The PDK used here is IHP SG13G2 with a modified .lib file: the timing, capacitance and power values were changed, while the .lef, .gds and wire RC files are unchanged. All results below are for the modified .lib, and differ from what the original PDK gives.

==> src/rtl/piso_mux_pkg.sv <==
// Shared state encoding and default width for piso_mux.
// S_PARITY is only part of the encoding when PISO_MUX_PARITY_EN is defined.
package piso_mux_pkg;

  localparam int DEFAULT_N = 8;

`ifdef PISO_MUX_PARITY_EN
  typedef enum logic [1:0] {S_IDLE, S_SHIFT, S_PARITY} state_t;
`else
  typedef enum logic [1:0] {S_IDLE, S_SHIFT} state_t;
`endif

endpackage

==> src/rtl/piso_mux_mux_n.sv <==
// Parameterised N:1 combinational bit mux; select codes >= N produce 0.
module mux_n
  import piso_mux_pkg::*;
#(
  parameter int N     = DEFAULT_N,
  parameter int SEL_W = $clog2(N)
) (
  input  logic [N-1:0]     data,
  input  logic [SEL_W-1:0] select,
  output logic             out
);

  always_comb begin
    out = 1'b0;
    for (int i = 0; i < N; i++) begin
      if (select == SEL_W'(i)) out = data[i];
    end
  end

endmodule

==> src/rtl/piso_mux.sv <==
// Parallel-in / serial-out: loads an N-bit word, then shifts it out LSB first.
// Define PISO_MUX_PARITY_EN to append an even-parity beat after bit N-1.
module piso_mux
  import piso_mux_pkg::*;
#(
  parameter  int N     = DEFAULT_N,
  localparam int SEL_W = $clog2(N)
) (
  input  logic             clk,
  input  logic             rst,
  input  logic [N-1:0]     data_in,
  input  logic             load_valid,
  output logic             load_ready,
  output logic             serial_out,
  output logic             serial_valid,
  input  logic             serial_ready,
  output logic [SEL_W-1:0] index,
  output logic             done
);

  localparam logic [SEL_W-1:0] LAST_IDX = SEL_W'(N - 1);

  state_t           state_q, state_d;
  logic [N-1:0]     shift_buf_q, shift_buf_d;
  logic [SEL_W-1:0] index_q, index_d;
  logic             load_ready_q, load_ready_d;
  logic             serial_valid_q, serial_valid_d;
  logic             done_q, done_d;
  logic             mux_bit;
  logic             beat;

  mux_n #(.N(N), .SEL_W(SEL_W)) u_mux (
    .data   (shift_buf_q),
    .select (index_q),
    .out    (mux_bit)
  );

  assign beat = serial_valid_q && serial_ready;

  always_comb begin
    state_d        = state_q;
    shift_buf_d    = shift_buf_q;
    index_d        = index_q;
    load_ready_d   = load_ready_q;
    serial_valid_d = serial_valid_q;
    done_d         = 1'b0;
    case (state_q)
      S_IDLE: begin
        load_ready_d   = 1'b1;
        serial_valid_d = 1'b0;
        if (load_valid && load_ready_q) begin
          shift_buf_d    = data_in;
          index_d        = '0;
          state_d        = S_SHIFT;
          load_ready_d   = 1'b0;
          serial_valid_d = 1'b1;
        end
      end
      S_SHIFT: begin
        if (beat) begin
          if (index_q != LAST_IDX) begin
            index_d = index_q + SEL_W'(1);
          end else begin
`ifdef PISO_MUX_PARITY_EN
            // index parks on the last bit while the parity beat is presented
            state_d = S_PARITY;
`else
            state_d        = S_IDLE;
            index_d        = '0;
            serial_valid_d = 1'b0;
            load_ready_d   = 1'b1;
            done_d         = 1'b1;
`endif
          end
        end
      end
`ifdef PISO_MUX_PARITY_EN
      S_PARITY: begin
        if (beat) begin
          state_d        = S_IDLE;
          index_d        = '0;
          serial_valid_d = 1'b0;
          load_ready_d   = 1'b1;
          done_d         = 1'b1;
        end
      end
`endif
      default: begin
        state_d        = S_IDLE;
        index_d        = '0;
        serial_valid_d = 1'b0;
        load_ready_d   = 1'b1;
      end
    endcase
  end

  always_ff @(posedge clk or negedge rst) begin
    if (!rst) begin
      state_q        <= S_IDLE;
      shift_buf_q    <= '0;
      index_q        <= '0;
      load_ready_q   <= 1'b0;
      serial_valid_q <= 1'b0;
      done_q         <= 1'b0;
    end else begin
      state_q        <= state_d;
      shift_buf_q    <= shift_buf_d;
      index_q        <= index_d;
      load_ready_q   <= load_ready_d;
      serial_valid_q <= serial_valid_d;
      done_q         <= done_d;
    end
  end

  always_comb begin
    serial_out = 1'b0;
    if (state_q == S_SHIFT) serial_out = mux_bit;
`ifdef PISO_MUX_PARITY_EN
    else if (state_q == S_PARITY) serial_out = ^shift_buf_q;
`endif
  end

  assign load_ready   = load_ready_q;
  assign serial_valid = serial_valid_q;
  assign index        = index_q;
  assign done         = done_q;

endmodule

==> config.mk <==
export PLATFORM = ihp-sg13g2
export DESIGN_NAME = piso_mux
export DESIGN_NICKNAME = d
export VERILOG_FILES = /design/src/rtl/piso_mux_pkg.sv /design/src/rtl/piso_mux_mux_n.sv /design/src/rtl/piso_mux.sv
export SDC_FILE = /design/constraint.sdc
export NUM_CORES = 1
export LEC_CHECK = 0
export ABC_AREA = 1
export BUFFER_PORTS_ARGS = -buffer_cell sg13g2_buf_2
export CAP_MARGIN = 20
export CELL_PAD_IN_SITES_DETAIL_PLACEMENT = 1
export CELL_PAD_IN_SITES_GLOBAL_PLACEMENT = 1
export CORE_AREA = 18 18 81 84
export CTS_BUF_LIST = sg13g2_buf_8
export CTS_CLUSTER_DIAMETER = 60
export CTS_CLUSTER_SIZE = 7
export DETAILED_ROUTE_END_ITERATION = 6
export DIE_AREA = 0 0 99 102
export LIB_FILES = /design/modified/sg13g2_stdcell_typ_1p20V_25C.lib
export PLACE_DENSITY = 0.63
export SYNTH_ARGS = -nofsm -noshare
export SYNTH_HDL_FRONTEND = slang
export SYNTH_SLANG_ARGS = --single-unit
==> constraint.sdc <==
create_clock -name clk -period 0.8 [get_ports clk]
set_input_delay 0.12 -clock clk [delete_from_list [all_inputs] [get_ports clk]]
set_output_delay 0.12 -clock clk [all_outputs]
set_load 0.01 [all_outputs]
==> ihp-sg13g2_excerpts/config.mk <==
# Some lines of ihp-sg13g2/config.mk
# The design's config.mk overrides what is set with ?=.
export DONT_USE_CELLS += \
sg13g2_lgcp_1 \
sg13g2_sighold \
sg13g2_slgcp_1 \
sg13g2_dfrbp_2
export IO_PLACER_V ?= Metal2
export IO_PLACER_H ?= Metal3
export MIN_ROUTING_LAYER    ?= Metal2
export MAX_ROUTING_LAYER    ?= Metal5
==> ihp-sg13g2_excerpts/tech.lef <==
# Some lines of ihp-sg13g2/lef/sg13g2_tech.lef
LAYER Metal2
  TYPE ROUTING ;
  DIRECTION VERTICAL ;
  PITCH 0.48 ;
  WIDTH 0.20 ;
END Metal2
LAYER Metal3
  TYPE ROUTING ;
  DIRECTION HORIZONTAL ;
  PITCH 0.42 ;
  WIDTH 0.20 ;
END Metal3
LAYER Metal4
  TYPE ROUTING ;
  DIRECTION VERTICAL ;
  PITCH 0.48 ;
  WIDTH 0.20 ;
END Metal4
LAYER Metal5
  TYPE ROUTING ;
  DIRECTION HORIZONTAL ;
  PITCH 0.42 ;
  WIDTH 0.20 ;
END Metal5
# Some lines of ihp-sg13g2/lef/sg13g2_stdcell.lef
SITE CoreSite
  CLASS CORE ;
  SIZE 0.48 BY 3.78 ;
END CoreSite
==> ihp-sg13g2_excerpts/setRC.tcl <==
# Some lines of ihp-sg13g2/setRC.tcl
# kohm/um and pF/um, for estimates until the routed wires are extracted.
set_layer_rc -layer Metal2 -resistance 2.53519E-03 -capacitance 1.69121E-04
set_layer_rc -layer Metal3 -resistance 1.54329E-03 -capacitance 1.82832E-04
set_layer_rc -layer Metal4 -resistance 6.31424E-04 -capacitance 1.66454E-04
set_layer_rc -layer Metal5 -resistance 6.84051E-04 -capacitance 8.57431E-05
set_wire_rc -signal -resistance 2.07259E-03 -capacitance 1.73072E-04
set_wire_rc -clock -resistance 2.48603E-03 -capacitance 1.44812E-04
==> ihp-sg13g2_excerpts/modified/cells.lib <==
/* modified .lib: these are not the original PDK's values */
/* Excerpt of the modified library that the flow read. It holds, for a selection of cell families,
   the type with the most total area after synthesis (run 1). It also covers part of the worst setup
   path after layout (run 1). Delay tables are given for some arcs of that path, cut to the rows and
   columns near its slews and loads. Further tables are examples, with their first few index points
   only. Everything else is left out. */
/* /design/modified/sg13g2_stdcell_typ_1p20V_25C.lib (modified) */
library (sg13g2_stdcell_typ_1p20V_25C) {
  delay_model : table_lookup;
  capacitive_load_unit (1,pf);
  leakage_power_unit : "1pW";
  time_unit : "1ns";
  voltage_unit : "1V";
  input_threshold_pct_fall : 50;
  input_threshold_pct_rise : 50;
  nom_voltage : 1.2;
  output_threshold_pct_fall : 50;
  output_threshold_pct_rise : 50;
  slew_lower_threshold_pct_fall : 20;
  slew_lower_threshold_pct_rise : 20;
  slew_upper_threshold_pct_fall : 80;
  slew_upper_threshold_pct_rise : 80;
  power_lut_template (POWER_7x7ds1) {
    variable_1 : input_transition_time;
    variable_2 : total_output_net_capacitance;
  }
  lu_table_template (TIMING_DELAY_7x7ds1) {
    variable_1 : input_net_transition;
    variable_2 : total_output_net_capacitance;
  }
  power_lut_template (passive_POWER_7x1ds1) {
    variable_1 : input_transition_time;
  }
  cell (sg13g2_a21oi_1) {
    area : 9.072;
    cell_leakage_power : 113.332;
    pin (Y) {
      direction : "output";
      function : "!((A1*A2)+B1)";
      timing () {
        related_pin : "A1";
        timing_sense : negative_unate;
        timing_type : combinational;
        cell_fall (TIMING_DELAY_7x7ds1) {
          index_1 ("0.0186, 0.0966, 0.174");
          index_2 ("0.001, 0.0234");
          values ( \
            "0.0248769, 0.0845945", \
            "0.0432385, 0.111061", \
            "0.0547258, 0.134339" \
          );
        }
      }
    }
    pin (A1) {
      direction : "input";
      capacitance : 0.00295364;
    }
    pin (A2) {
      direction : "input";
      capacitance : 0.0029885;
    }
    pin (B1) {
      direction : "input";
      capacitance : 0.00282072;
    }
  }
  cell (sg13g2_and2_1) {
    area : 9.072;
    cell_leakage_power : 170.636;
    pin (X) {
      direction : "output";
      function : "(A*B)";
      timing () {
        related_pin : "A";
        timing_sense : positive_unate;
        timing_type : combinational;
        cell_rise (TIMING_DELAY_7x7ds1) {
          index_1 ("0.0186, 0.0966, 0.174");
          index_2 ("0.001, 0.0234");
          values ( \
            "0.0483972, 0.0986099", \
            "0.0718957, 0.122819", \
            "0.087316, 0.138842" \
          );
        }
      }
    }
    pin (A) {
      direction : "input";
      capacitance : 0.0030765;
    }
    pin (B) {
      direction : "input";
      capacitance : 0.00306871;
    }
  }
  cell (sg13g2_buf_2) {
    area : 9.072;
    pin (X) {
      direction : "output";
      function : "A";
      timing () {
        related_pin : "A";
        timing_sense : positive_unate;
        timing_type : combinational;
        cell_rise (TIMING_DELAY_7x7ds1) {
          index_1 ("0.0186, 0.0966");
          index_2 ("0.001, 0.0468, 0.078");
          values ( \
            "0.0364444, 0.0820313, 0.110479", \
            "0.0607805, 0.10707, 0.135486" \
          );
        }
      }
    }
    pin (A) {
      direction : "input";
      capacitance : 0.00230495;
    }
  }
  cell (sg13g2_buf_4) {
    area : 14.5152;
    cell_leakage_power : 384.584;
    pin (X) {
      direction : "output";
      function : "A";
    }
    pin (A) {
      direction : "input";
      capacitance : 0.00325789;
    }
  }
  cell (sg13g2_dfrbpq_1) {
    area : 48.9888;
    cell_leakage_power : 607.514;
    pin (Q) {
      direction : "output";
      function : "IQ";
    }
    pin (CLK) {
      direction : "input";
      capacitance : 0.00301895;
      internal_power () {
        rise_power (passive_POWER_7x1ds1) {
          index_1 ("0.0186, 0.0966");
          values ( \
            "0.00850604, 0.00820859" \
          );
        }
      }
    }
    pin (D) {
      direction : "input";
      capacitance : 0.00154739;
    }
    pin (RESET_B) {
      direction : "input";
      capacitance : 0.00554446;
    }
    ff (IQ,IQN) {
      clear : "RESET_B'";
      clocked_on : "CLK";
      next_state : "D";
    }
  }
  cell (sg13g2_dfrbpq_2) {
    area : 50.8032;
    pin (Q) {
      direction : "output";
      function : "IQ";
      timing () {
        related_pin : "CLK";
        timing_sense : non_unate;
        timing_type : rising_edge;
        cell_rise (TIMING_DELAY_7x7ds1) {
          index_1 ("0.0186, 0.0966");
          index_2 ("0.001, 0.0468");
          values ( \
            "0.145707, 0.208143", \
            "0.178374, 0.240803" \
          );
        }
      }
    }
    pin (CLK) {
      direction : "input";
      capacitance : 0.00302918;
    }
    pin (D) {
      direction : "input";
      capacitance : 0.00155138;
    }
    pin (RESET_B) {
      direction : "input";
      capacitance : 0.00559248;
    }
    ff (IQ,IQN) {
      clear : "RESET_B'";
      clocked_on : "CLK";
      next_state : "D";
    }
  }
  cell (sg13g2_inv_1) {
    area : 5.4432;
    cell_leakage_power : 88.2045;
    pin (Y) {
      direction : "output";
      function : "!(A)";
    }
    pin (A) {
      direction : "input";
      capacitance : 0.00372769;
    }
  }
  cell (sg13g2_inv_2) {
    area : 7.2576;
    pin (Y) {
      direction : "output";
      function : "!(A)";
      timing () {
        related_pin : "A";
        timing_sense : negative_unate;
        timing_type : combinational;
        cell_rise (TIMING_DELAY_7x7ds1) {
          index_1 ("0.0186, 0.0966");
          index_2 ("0.001, 0.0468");
          values ( \
            "0.0185971, 0.0876742", \
            "0.03501, 0.131785" \
          );
        }
      }
    }
    pin (A) {
      direction : "input";
      capacitance : 0.00737734;
    }
  }
  cell (sg13g2_mux2_1) {
    area : 18.144;
    cell_leakage_power : 386.752;
    pin (X) {
      direction : "output";
      function : "(!S*A0)+(S*A1)";
      timing () {
        related_pin : "A0";
        timing_sense : positive_unate;
        timing_type : combinational;
        cell_rise (TIMING_DELAY_7x7ds1) {
          index_1 ("0.0186, 0.0966");
          index_2 ("0.001, 0.0234");
          values ( \
            "0.0513233, 0.0972002", \
            "0.0743939, 0.120487" \
          );
        }
      }
      internal_power () {
        related_pin : "S";
        rise_power (POWER_7x7ds1) {
          index_1 ("0.0186, 0.0966, 0.174");
          index_2 ("0.001, 0.0234");
          values ( \
            "0.0061722, 0.00643101", \
            "0.00611009, 0.00635578", \
            "0.00608888, 0.00628642" \
          );
        }
      }
    }
    pin (A0) {
      direction : "input";
      capacitance : 0.00347569;
    }
    pin (A1) {
      direction : "input";
      capacitance : 0.00360576;
    }
    pin (S) {
      direction : "input";
      capacitance : 0.00631289;
    }
  }
  cell (sg13g2_nand2_1) {
    area : 7.2576;
    cell_leakage_power : 76.3709;
    pin (Y) {
      direction : "output";
      function : "!(A*B)";
      timing () {
        related_pin : "A";
        timing_sense : negative_unate;
        timing_type : combinational;
        cell_fall (TIMING_DELAY_7x7ds1) {
          index_1 ("0.0186, 0.0966");
          index_2 ("0.001, 0.0234");
          values ( \
            "0.0189941, 0.0782095", \
            "0.0333467, 0.104327" \
          );
        }
      }
      internal_power () {
        related_pin : "B";
        rise_power (POWER_7x7ds1) {
          index_1 ("0.0186, 0.0966");
          index_2 ("0.001, 0.0234, 0.039");
          values ( \
            "0.00226342, 0.00243461, 0.00240597", \
            "0.00208641, 0.00227666, 0.00228269" \
          );
        }
      }
    }
    pin (A) {
      direction : "input";
      capacitance : 0.00277049;
    }
    pin (B) {
      direction : "input";
      capacitance : 0.002859;
    }
  }
  cell (sg13g2_nor2b_1) {
    area : 9.072;
    cell_leakage_power : 166.73;
    pin (Y) {
      direction : "output";
      function : "!(A+!B_N)";
      timing () {
        related_pin : "A";
        timing_sense : negative_unate;
        timing_type : combinational;
        cell_rise (TIMING_DELAY_7x7ds1) {
          index_1 ("0.0186, 0.0966");
          index_2 ("0.001, 0.0234");
          values ( \
            "0.0226061, 0.107576", \
            "0.0372826, 0.13015" \
          );
        }
      }
    }
    pin (A) {
      direction : "input";
      capacitance : 0.00266037;
    }
    pin (B_N) {
      direction : "input";
      capacitance : 0.002062;
    }
  }
  cell (sg13g2_o21ai_1) {
    area : 9.072;
    cell_leakage_power : 131.706;
    pin (Y) {
      direction : "output";
      function : "!((A1+A2)*B1)";
      timing () {
        related_pin : "A1";
        timing_sense : negative_unate;
        timing_type : combinational;
        cell_rise (TIMING_DELAY_7x7ds1) {
          index_1 ("0.0186, 0.0966");
          index_2 ("0.001, 0.0234, 0.039");
          values ( \
            "0.0554784, 0.18561, 0.274717", \
            "0.0791391, 0.212507, 0.301848" \
          );
        }
      }
    }
    pin (A1) {
      direction : "input";
      capacitance : 0.00354013;
    }
    pin (A2) {
      direction : "input";
      capacitance : 0.00350763;
    }
    pin (B1) {
      direction : "input";
      capacitance : 0.00337011;
    }
  }
}
(results with the modified .lib)
==> Word-level counts from Yosys, hierarchy flattened <==
Index checks and enable logic that the tools add are counted.
{ "word_totals": {"reg_bits": 16, "out_inout_bits": 7, "input_bits": 12} }
{ "classes": {"n_mux": 28, "n_eq_ne": 12, "reduce_logical": 8, "add_sub_neg": 1} }
{ "ops": {"columns": ["op", "count"], "rows": [
  ["$mux 1", 18],
  ["$eq 3x3->1 const B", 4],
  ["$mux 3", 3],
  ["$eq 3x2->1 const B", 2],
  ["$mux 2", 3],
  ["$ne 2x2->1 const B", 3],
  ["$pmux 3 s2", 1],
  ["$reduce_and 2->1", 3],
  ["$pmux 1 s2", 2],
  ["$pmux 2 s2", 1],
  ["$add 3x1->3 const B", 1],
  ["$eq 3x1->1 const B", 1],
  ["$logic_not 3->1", 1],
  ["$ne 3x3->1 const B", 1],
  ["$reduce_and 3->1", 1],
  ["$eq 2x1->1 const B", 1],
  ["$logic_and 1x1->1", 2],
  ["$logic_not 2->1", 1]
]} }

==> Logic depth before layout (Yosys ltp) <==
Gate-level depths: netlist (run 1).
{ "depth": {"ltp_word": 10, "ltp_mapped": 7} }

==> Hierarchy <==
From an unflattened synthesis (run 1), not the netlist that was laid out.
{ "hier_totals": {"cells_unflattened": 90, "area_unflattened_um2": 1455.1} }
{ "by_module_without_submodules": {"columns": ["module", "instances", "cells_each", "area_each_um2", "seq_area_each_um2"], "rows": [
  ["piso_mux", 1, 69, 1259.2, 734.8],
  ["mux_n", 1, 21, 196.0, 0.0]
]} }

==> Worst setup path after synthesis (run 1) <==
Ideal clock, no wire load.
{ "synth_path": {"path_kind": "register to output", "start": "reg index_q[0], in the netlist index[0]", "end": "out serial_out", "t_arrival_ns": 0.446, "path_buffers": 0, "stages_incl_launch_ff": 7, "path_slack_ns": 0.234, "cell_sequence": "dfrbpq_1 > nand2_1 > inv_2 > a21oi_1 > nand2_1 > nand2_1 > nor2b_1"} }
{ "synth_between": {"elab_chain_len": 10} }
{ "synth_lines": {"columns": ["item", "line", "source"], "rows": [
  ["from (decl)", "piso_mux.sv:25", "logic [SEL_W-1:0] index_q, index_d;"],
  ["from (signal assigned)", "piso_mux.sv:108", "index_q <= index_d;"],
  ["$logic_not 3->1", "piso_mux_mux_n.sv:16", "if (select == SEL_W'(i)) out = data[i];"],
  ["$mux 1 (7 in series)", "piso_mux_mux_n.sv:16", null],
  ["$mux 1 *", "piso_mux_mux_n.sv:16", null],
  ["$mux 1 *", "piso_mux.sv:117", "if (state_q == S_SHIFT) serial_out = mux_bit;"],
  ["to (decl)", "piso_mux.sv:14", "output logic serial_out,"]
]} }
Every way passes the cells marked *; elsewhere a longest branch is shown, timed or not.

==> Final worst setup path (run 1) <==
Ends and elaborated chain as after synthesis.

==> Use of the excerpt's cells after synthesis (run 1) <==
{ "synth_cells_by_type": {"columns": ["cell", "count", "area_um2"], "rows": [
  ["dfrbpq_1", 15, 734.8],
  ["mux2_1", 8, 145.2],
  ["nand2_1", 13, 94.3],
  ["nor2b_1", 5, 45.4],
  ["a21oi_1", 4, 36.3],
  ["inv_1", 3, 16.3],
  ["buf_4", 1, 14.5],
  ["and2_1", 1, 9.1],
  ["o21ai_1", 1, 9.1],
  ["inv_2", 1, 7.3],
  ["types not in the excerpt (5)", 15, 132.5],
  ["all cells", 67, 1244.7]
]} }

==> Worst setup path after layout (run 1), arc by arc <==
With extracted wires. A load is pins plus wire; the timer also models wire resistance, so a delay can differ from the table's value at that load.
{ "layout_path_start": {"path_kind": "register to output", "launch_clock_arrival_ns": 0.0834} }
{ "layout_arcs": {"columns": ["cell", "arc", "edge_in_out", "input_wire_delay_ns", "in_slew_ns", "load_cap_pF", "cell_delay_ns"], "rows": [
  ["dfrbpq_2", "CLK to Q", "rise to rise", 0.0000, 0.0150, 0.0315, 0.1857],
  ["nand2_1", "A to Y", "rise to fall", 0.0001, 0.0649, 0.0134, 0.0642],
  ["inv_2", "A to Y", "fall to rise", 0.0001, 0.0578, 0.0170, 0.0558],
  ["a21oi_1", "A1 to Y", "rise to fall", 0.0001, 0.0489, 0.0039, 0.0400],
  ["nand2_1", "B to Y", "fall to rise", 0.0000, 0.0297, 0.0035, 0.0236],
  ["nand2_1", "A to Y", "rise to fall", 0.0000, 0.0184, 0.0047, 0.0287],
  ["nor2b_1", "A to Y", "fall to rise", 0.0000, 0.0309, 0.0036, 0.0351],
  ["buf_2", "A to X", "rise to rise", 0.0000, 0.0318, 0.0123, 0.0518]
]} }
{ "layout_capture": {"t_arrival_ns": 0.5690, "t_required_ns": 0.6800, "path_slack_ns": 0.1110} }

(results with the modified .lib)
==> results of run 1 <==
## cells in the final DEF, fill, tap and decap left out, types with 4 or more instances in the layout
master           synthesis  routed
sg13g2_buf_8             0       5
sg13g2_buf_2             0      19
sg13g2_nor2b_1           5       5
sg13g2_a21oi_1           4       4
sg13g2_nand3_1           6       6
sg13g2_nor2_1            5       5
sg13g2_mux2_1            8       8
sg13g2_nand2_1          13      13
sg13g2_inv_1             3       4
sg13g2_dfrbpq_1         15      13
## stage by stage
step                      worst slack, ns  cell area (um2)  hold WS (ns)
after floorplan                     0.234             1240         0.204
after detailed placement            0.145             1420         0.247
final                               0.111             1540         0.169
after global placement              0.126             1420         0.235
after CTS                          0.0517             1540         0.166
after global routing               0.0308             1540         0.166
## flip-flops by register name, summed over array words and instances, names as in the netlist
signal / flops
shift_buf_q: 8
index: 3
done: 1
load_ready: 1
serial_valid: 1
state_q: 1
## how the worst min path moves through the flow
stage,startpoint,endpoint,cells past startpoint
floorplan,rst,done,0
global placement,load_ready,load_ready,2
detailed placement,shift_buf_q[2],shift_buf_q[2],1
CTS,data_in[6],shift_buf_q[6],2
global route,data_in[6],shift_buf_q[6],2
finish,data_in[6],shift_buf_q[6],2
## repair_timing
item | 4_1_cts | 5_1_grt
hold buffers | 0 | 0
setup endpoints to repair | 0 | 1
gates resized for setup | 0 | 2
hold endpoints to repair | 0 | 0
## cell type report
type	count	area, um2
sequential	15	738
multi-input combinational	46	461
clock buffer	5	118
timing repair buffer	21	187
fill	280	2470
inverter	5	34.5
clock inverter	1	5.44
## worst max-delay path: cells and delay by family (launching register included)
family / cells / cell delay (ns)
flip-flops: 1 / 0.19
AND/OR/NAND/NOR: 4 / 0.15
buffers and inverters: 2 / 0.11
AO/OA/AOI/OAI: 1 / 0.04
## routing by layer
metal / part of all wire [%] / track usage, % / wire length (um) / vias to the layer above
Metal1: - / - / - / 288
Metal2: 51 / 8.13 / 1190 / 231
Metal3: 49 / 6.91 / 1140 / 4
Metal4: 0.43 / 0 / 10 / 0
Metal5: 0 / 0 / 0 / -
## power groups by stage
stage | sequential, W | combinational, W | clock, W
final | 0.00132 | 0.000676 | 0.000723
after global routing | 0.00135 | 0.000785 | 0.000777
after CTS | 0.00132 | 0.000695 | 0.000739
after detailed placement | 0.00132 | 0.000684 | 0
after global placement | 0.00131 | 0.000687 | 0
after floorplan | 0.00129 | 0.000419 | 0
## kinds of logic (layout without fill, tap and decap cells)
family / count (synthesis) / count (layout)
AOI/OAI and AO/OA: 5 / 5
buffers and inverters: 6 / 32
DFF: 15 / 15
muxes: 8 / 8
and+or+nand+nor: 33 / 33
==> impl_metrics.tcl, run 1 <==
set metrics [dict create \
    outcome "finished, final reports clean" \
    worst_setup_path_startpoint "index[0]" \
    synthMostInstantiatedCell "sg13g2_dfrbpq_1" \
    maxClockFrequency_mhz 1450 \
    final_period_minus_worst_setup_slack_ns 0.689 \
    initial_utilization_pct 31.0 \
    power_frac_comb_pct 24.9 \
    slew_violations 0 \
    congestion_overflow_gr 0 \
    synth-main-ff-cell "sg13g2_dfrbpq_1" \
    cp-start-kind "flop" \
    floorplan.io_pins 19 \
    timing.hold.worst.class "in2reg" \
    die-height_um 102 \
    worst-slew-pin-transition_ns 0.124 \
    finish.net_count 106 \
    critical_path.slowest_cell "sg13g2_dfrbpq_2" \
    clock_sink_count 15 \
    cp.required_ns 0.68 \
    synth.largest_area_cell "sg13g2_dfrbpq_1" \
    startpoint_to_endpoint_class_of_the_critical_path "reg2out" \
    crit_chain "nand2_1 > inv_2 > a21oi_1 > nand2_1 > nand2_1 > nor2b_1 > buf_2" \
    worst_r2r_startpoint "state_q[0]" \
    final_weighted_congestion_in_routability_driven_placement 0.490 \
    clk_pwr_share_pct 26.6 \
    setup_viol 0 \
    crit_path_max_fanout 8 \
    fp.dieW_um 99 \
    irDropWorstVdd_mv 13.8 \
    r2r.worst_path.cells 4 \
    yosysUniqueCellTypes 15 \
    post_synthesis_net_count 79 \
    p_seq_share_pct 48.5 \
    yosysWarnings 1 \
    wl_per_cell_um 25.1 \
    post-cts-setup-buffer-count 0 \
    power.density_nw_per_um2 1760 \
    synth_comb_area_leader "simple AND/OR/NAND/NOR gates" \
    seq_area_frac_synth_pct 59.0 \
    grt_antenna_before_repair 0 \
    buffer_depth_of_the_longest_clock_path 2 \
    worst_path_largest_cell_delay_ns 0.19 \
    muxShareOfSynthArea_pct 11.7 \
    grt_start_max_net_pins 9 \
    crit_arrival_ns 0.57 \
    synth.top_cells.by_area "sg13g2_dfrbpq_1 59%, sg13g2_mux2_1 12%, sg13g2_nand2_1 7.6%" \
    num_rows 17 \
    cts_tree "done" \
    clock_pin_transition_on_the_worst_setup_and_hold_timing_paths_ns 0.01 \
    synthToLayoutAreaGrowth_pct 24.1 \
    ant_nets 0 \
    synthSimpleGateAreaFrac_pct 21.7 \
    postSynthRegisterBits 15 \
    postSynthAreaPerCell_um2 18.6 \
    final_hold_violations 0 \
    drt-initial-drc-count 29 \
    cell_count_after_placement 87 \
    wirelength_um 2340 \
    capturing_element_type_of_the_critical_path "output pin" \
    post_synth_instance_area_um2 1240 \
    fin_skew_ns 0.000306 \
    critical-path-top-cell-by-count "sg13g2_nand2_1" \
    antenna_cells 0 \
    power.switching_fraction_pct 26.5 \
    nWellTaps 0 \
    totalPowerFinal_w 0.00272 \
    drive_gt1_share_pct 30.1 \
    worstSkewPairLatency_ns 0.08 \
    timing.setup.tns_ns 0 \
    cell_internal_pwr_w 0.00200 \
    synth_compound_gate_area_share_pct 3.64 \
    grt_first_pass_wirelength_um 3950 \
    leakagePower_nw 127 \
    utilization_pct 38.5 \
    regToRegSetupSlack_ns 0.15 \
    cp-endpoint "serial_out" \
    switching_pwr_w 0.000720 \
    fraction_of_synthesized_cell_area_taken_by_the_top_area_cell_type_pct 59.0 \
    drt-vias-per-instance 5.62 \
    clockRootBuffer "sg13g2_buf_8" \
    grt.total_usage_pct 3.74 \
    cts.htree.levels 2 \
    grt_pass1_vias 623 \
    post-route-period-util_pct 86.1 \
    netlist_instances 67 \
    drc_errors 0 \
    finish.cell_count_without_fillers 93 \
    total_of_buffers_placed_on_input_and_output_ports 18 \
    cap_violations 0 \
    fanout_violations 0 \
    reg2reg_to "shift_buf_q[2]" \
    synth_xor_area_share_pct 0 \
    post_synth_most_frequent_cells "15 x sg13g2_dfrbpq_1, 13 x sg13g2_nand2_1, 8 x sg13g2_mux2_1" \
    grt_setup_unrepaired "false" \
    detailroute.via_count 523 \
    cts_buffers 5 \
    firstDrtPassIters 4 \
    detailedPlacementHpwl_um 1860 \
    timing.max_slew.rel_slack_pct 95.1 \
    die-area_um2 10100 \
    core-area_um2 4010 \
]
Power figures use the tool's default switching activity.
==> inputs of run 2 (changes only) <==
MAX_ROUTING_LAYER = Metal4   (was not set)
(results with the modified .lib)
==> impl_metrics.tcl, run 2 (same netlist as run 1, synthesis figures left out) <==
set metrics [dict create \
    clock_pin_transition_on_the_worst_setup_and_hold_timing_paths_ns 0.01 \
    clock_sink_count 15 \
    cts_hold_repair.buffers 0 \
    detailroute.via_count 520 \
    hold-path-cell-count 2 \
    hold-path-endpoint "shift_buf_q[6]" \
    layout.cells.most_common_list "19 x sg13g2_buf_2, 13 x sg13g2_nand2_1, 13 x sg13g2_dfrbpq_1" \
    final_period_minus_worst_setup_slack_ns 0.694 \
    cts_tree "done" \
    power.switching_fraction_pct 26.4 \
    drc_errors 0 \
    grt_pass1_vias 629 \
    fanout_violations 0 \
    worstSkewPairLatency_ns 0.08 \
    die-height_um 102 \
    firstDrtPassIters 4 \
    post_cts.resized_instances 0 \
    grt_antenna_before_repair 0 \
    fin_skew_ns 0.000211 \
    initial_utilization_pct 31.0 \
    cell_internal_pwr_w 0.00200 \
    post-route-period-util_pct 86.7 \
    slew_violations 0 \
    nWellTaps 0 \
    cap_violations 0 \
    timing.max_slew.rel_slack_pct 95.1 \
    startpoint_to_endpoint_class_of_the_critical_path "reg2out" \
    wirelength_um 2340 \
    final_hold_violations 0 \
    antenna_cells 0 \
    maxClockFrequency_mhz 1440 \
    grt_start_max_net_pins 9 \
    setup_viol 0 \
    core-area_um2 4010 \
    cts_buffers 5 \
    buffer_depth_of_the_longest_clock_path 2 \
    grt.total_usage_pct 5.20 \
    drive_gt1_share_pct 30.1 \
    num_rows 17 \
    die-area_um2 10100 \
    capturing_element_type_of_the_critical_path "output pin" \
    grt_setup_unrepaired "false" \
    timing.hold.worst.start "data_in[6]" \
    p_seq_share_pct 48.6 \
    total_of_buffers_placed_on_input_and_output_ports 18 \
    number_of_inserted_filler_cells_in_the_final_layout 280 \
    synthToLayoutAreaGrowth_pct 24.1 \
    wl_per_cell_um 25.1 \
    worst_r2r_startpoint "state_q[0]" \
    r2r.worst_path.cells 4 \
    drt-vias-per-instance 5.59 \
    congestion_overflow_gr 0 \
    timing.setup.tns_ns 0 \
    irDropWorstVdd_mv 13.8 \
    max_reg_flops 8 \
    outcome "finished, final reports clean" \
    drt-initial-drc-count 32 \
    detailedPlacementHpwl_um 1860 \
    worst-slew-pin-transition_ns 0.122 \
    worst_hold_slack_ns 0.169 \
    max_flop_register "shift_buf_q" \
    post-cts-setup-buffer-count 0 \
    cts.htree.levels 2 \
    final_weighted_congestion_in_routability_driven_placement 0.606 \
    cp.required_ns 0.68 \
    crit_arrival_ns 0.57 \
    reg2reg_to "shift_buf_q[2]" \
    mostFrequentLayoutCell "sg13g2_buf_2" \
    power_frac_comb_pct 24.9 \
    grt_first_pass_wirelength_um 3970 \
    fp.dieW_um 99 \
    ant_nets 0 \
    finish.net_count 106 \
    cp-start-kind "flop" \
    power.density_nw_per_um2 1760 \
    clockRootBuffer "sg13g2_buf_8" \
    timing.hold.worst.class "in2reg" \
    switching_pwr_w 0.000715 \
    leakagePower_nw 127 \
    clk_pwr_share_pct 26.5 \
    crit_path_max_fanout 8 \
    floorplan.io_pins 19 \
    regToRegSetupSlack_ns 0.15 \
]
[run 2: cell counts in the layout (fill, tap and decap cells not counted)]
Identical to the previous run, type by type.
[run 2: layer usage]
metal / vias up / global-route usage, % / wire, um
Metal2: 229 / 8.23 / 1180
Metal3: 4 / 6.91 / 1140
Metal5: - / - / 0
Metal1: 287 / - / -
Metal4: 0 / 0 / 17
[run 2: stage by stage]
| step | worst slack (ns) | instance area (um2) | std cells | util [%] | power, W |
|---|---|---|---|---|---|
| 2_1_floorplan | 0.234 | 1240 | 67 | - | 0.00171 |
| 3_3_place_gp | 0.126 | 1420 | 87 | 35.3 | 0.00200 |
| 3_5_place_dp | 0.145 | 1420 | 87 | 35.3 | 0.00201 |
| 4_1_cts | 0.0517 | 1540 | 93 | 38.4 | 0.00275 |
| 5_1_grt | 0.0308 | 1540 | 93 | 38.5 | 0.00292 |
| 6_report | 0.106 | 1540 | 93 | 38.5 | 0.00271 |
[run 2: worst max-delay path by stage]
stage                    start              to  slack (ns)  cells after the start
finish                index[0]      serial_out        0.11                      7
global route          index[0]      serial_out        0.03                      8
CTS                   index[1]      serial_out        0.05                      7
detailed placement  state_q[0]  shift_buf_q[2]        0.15                      4
global placement    state_q[0]  shift_buf_q[2]        0.13                      4
floorplan             index[0]      serial_out        0.23                      6
[run 2: worst max-delay path, cell delays in order, from the launching register on]
cell	delay (ns)
sg13g2_dfrbpq_2	0.19
sg13g2_nand2_1	0.07
sg13g2_inv_2	0.06
sg13g2_a21oi_1	0.04
sg13g2_nand2_1	0.02
sg13g2_nand2_1	0.03
sg13g2_nor2b_1	0.04
sg13g2_buf_2	0.05
[run 2: power by group through the flow]
| stage | logic, W | clock network (W) | registers (W) |
|---|---|---|---|
| 3_5_place_dp | 0.000684 | 0 | 0.00132 |
| 3_3_place_gp | 0.000687 | 0 | 0.00131 |
| 5_1_grt | 0.000785 | 0.000782 | 0.00135 |
| 2_1_floorplan | 0.000419 | 0 | 0.00129 |
| 4_1_cts | 0.000695 | 0.000739 | 0.00132 |
| 6_report | 0.000674 | 0.000720 | 0.00132 |
[run 2: cell type report]
cell class,count,area (um2),share of cell area [%]
repair buffers,21,187,12.1
multi-input cells,46,461,29.8
flip-flops and latches,15,738,47.8
clock buffers,5,118,7.64
inverters,5,34.5,2.23
clock inverters,1,5.44,0.353
==> inputs of run 3 (changes only) <==
CELL_PAD_IN_SITES_GLOBAL_PLACEMENT = 2   (was 1)
GPL_TIMING_DRIVEN = 0   (was not set)
PLACE_DENSITY = 0.74   (was 0.63)
(results with the modified .lib)
==> impl_metrics.tcl, run 3 (same netlist as run 1, synthesis figures left out) <==
set metrics [dict create \
    outcome "finished, final reports clean" \
    drc_errors 0 \
    worst-slew-pin-transition_ns 0.170 \
    detailedPlacementHpwl_um 1900 \
    grt_start_max_net_pins 9 \
    core-area_um2 4010 \
    timing.max_slew.rel_slack_pct 93.2 \
    totalPowerFinal_w 0.00272 \
    switching_pwr_w 0.000718 \
    total_of_buffers_placed_on_input_and_output_ports 18 \
    grt_setup_unrepaired "false" \
    post-route-period-util_pct 89.8 \
    clk_pwr_share_pct 26.4 \
    grt_first_pass_wirelength_um 3760 \
    synthToLayoutAreaGrowth_pct 25.4 \
    fp.dieW_um 99 \
    setup_viol 0 \
    cp-start-kind "flop" \
    leakagePower_nw 126 \
    cap_violations 0 \
    placed_area_um2 1430 \
    max_reg_flops 8 \
    maxClockFrequency_mhz 1390 \
    capturing_element_type_of_the_critical_path "output pin" \
    antenna_cells 0 \
    finish.cell_count_without_fillers 94 \
    clock_pin_transition_on_the_worst_setup_and_hold_timing_paths_ns 0.01 \
    firstDrtPassIters 3 \
    fanout_violations 0 \
    cts.htree.levels 2 \
    wl_per_cell_um 25.4 \
    wirelength_um 2390 \
    drt-vias-per-instance 5.37 \
    nWellTaps 0 \
    cell_internal_pwr_w 0.00200 \
    ant_nets 0 \
    cell_count_after_placement 88 \
    grt_antenna_before_repair 0 \
    postLayoutCellArea_um2 1560 \
    die-height_um 102 \
    startpoint_to_endpoint_class_of_the_critical_path "reg2out" \
    max_flop_register "shift_buf_q" \
    irDropWorstVdd_mv 11.4 \
    power.switching_fraction_pct 26.4 \
    slew_violations 0 \
    layout.cells.most_common_list "19 x sg13g2_buf_2, 14 x sg13g2_dfrbpq_1, 13 x sg13g2_nand2_1" \
    drive_gt1_share_pct 30.9 \
    floorplan.io_pins 19 \
    grt.total_usage_pct 5.23 \
    fin_skew_ns 0.000708 \
    clockRootBuffer "sg13g2_buf_8" \
    cts_buffers 5 \
    worstSkewPairLatency_ns 0.08 \
    cts_tree "done" \
    congestion_overflow_gr 0 \
    final_weighted_congestion_in_routability_driven_placement 0.584 \
    crit_arrival_ns 0.60 \
    clock_sink_count 15 \
    cp.required_ns 0.68 \
    detailroute.via_count 505 \
    die-area_um2 10100 \
    mostFrequentLayoutCell "sg13g2_buf_2" \
    initial_utilization_pct 31.0 \
    drt-initial-drc-count 34 \
    timing.hold.worst.class "in2reg" \
    buffer_depth_of_the_longest_clock_path 2 \
    power.density_nw_per_um2 1740 \
    num_rows 17 \
    final_period_minus_worst_setup_slack_ns 0.719 \
    power_frac_comb_pct 25.0 \
    p_seq_share_pct 48.6 \
    timing.setup.tns_ns 0 \
    finish.net_count 107 \
    final_hold_violations 0 \
    grt_pass1_vias 563 \
    crit_path_max_fanout 7 \
]
[run 3: power by group through the flow]
stage | Clock (W) | Combinational [W] | Sequential [W]
floorplan | 0 | 0.000419 | 0.00129
global placement | 0 | 0.000673 | 0.00131
detailed placement | 0 | 0.000693 | 0.00132
CTS | 0.000739 | 0.000696 | 0.00132
global route | 0.000775 | 0.000786 | 0.00137
finish | 0.000718 | 0.000681 | 0.00132
[run 3: worst paths after layout]
kind / startpoint / endpoint / slack, ns / depth (start not counted)
max: index[1] / serial_out / 0.08 / 7
min: data_in[1] / shift_buf_q[1] / 0.17 / 2
max reg2reg: state_q[0] / shift_buf_q[4] / 0.10 / 5
min reg2reg: load_ready / load_ready / 0.24 / 2
max in group asynchronous: rst / shift_buf_q[0] / 0.27 / 3
min in group asynchronous: rst / state_q[0] / 0.32 / 2
[run 3: repair_timing]
item,4_1_cts,5_1_grt
hold buffers,0,0
setup endpoints to repair,0,7
gates resized for setup,0,3
setup buffers,0,0
[run 3: final cells by class]
type,instances,area [um2]
flip-flops and latches,15,737
fillers,284,2450
clock inverters,1,5.44
inverters,5,34.5
clock buffers,5,118
multi-input cells,46,464
repair buffers,21,187
plain buffers,1,14.5
[run 3: layer usage]
layer,track usage (%),up-vias,wire length (um)
Metal3,6.09,2,1080
Metal1,-,291,-
Metal2,9.36,212,1300
Metal5,-,-,0
Metal4,0,0,7
[run 3: critical path, cell delays in order, from the launching register on]
cell,delay (ns)
sg13g2_dfrbpq_1,0.21
sg13g2_nand2_1,0.07
sg13g2_inv_2,0.05
sg13g2_a21oi_1,0.04
sg13g2_nand2_1,0.02
sg13g2_nand2_1,0.03
sg13g2_nor2b_1,0.03
sg13g2_buf_2,0.05
[run 3: through the flow]
stage                     setup slack [ns]  hold slack (ns)  util, %
after floorplan                      0.234            0.204        -
after global placement               0.152            0.235     35.1
after detailed placement            0.0256            0.246     35.7
after CTS                           0.0182            0.163     38.7
after global routing               0.00155            0.162     38.9
final                               0.0812            0.169     38.9
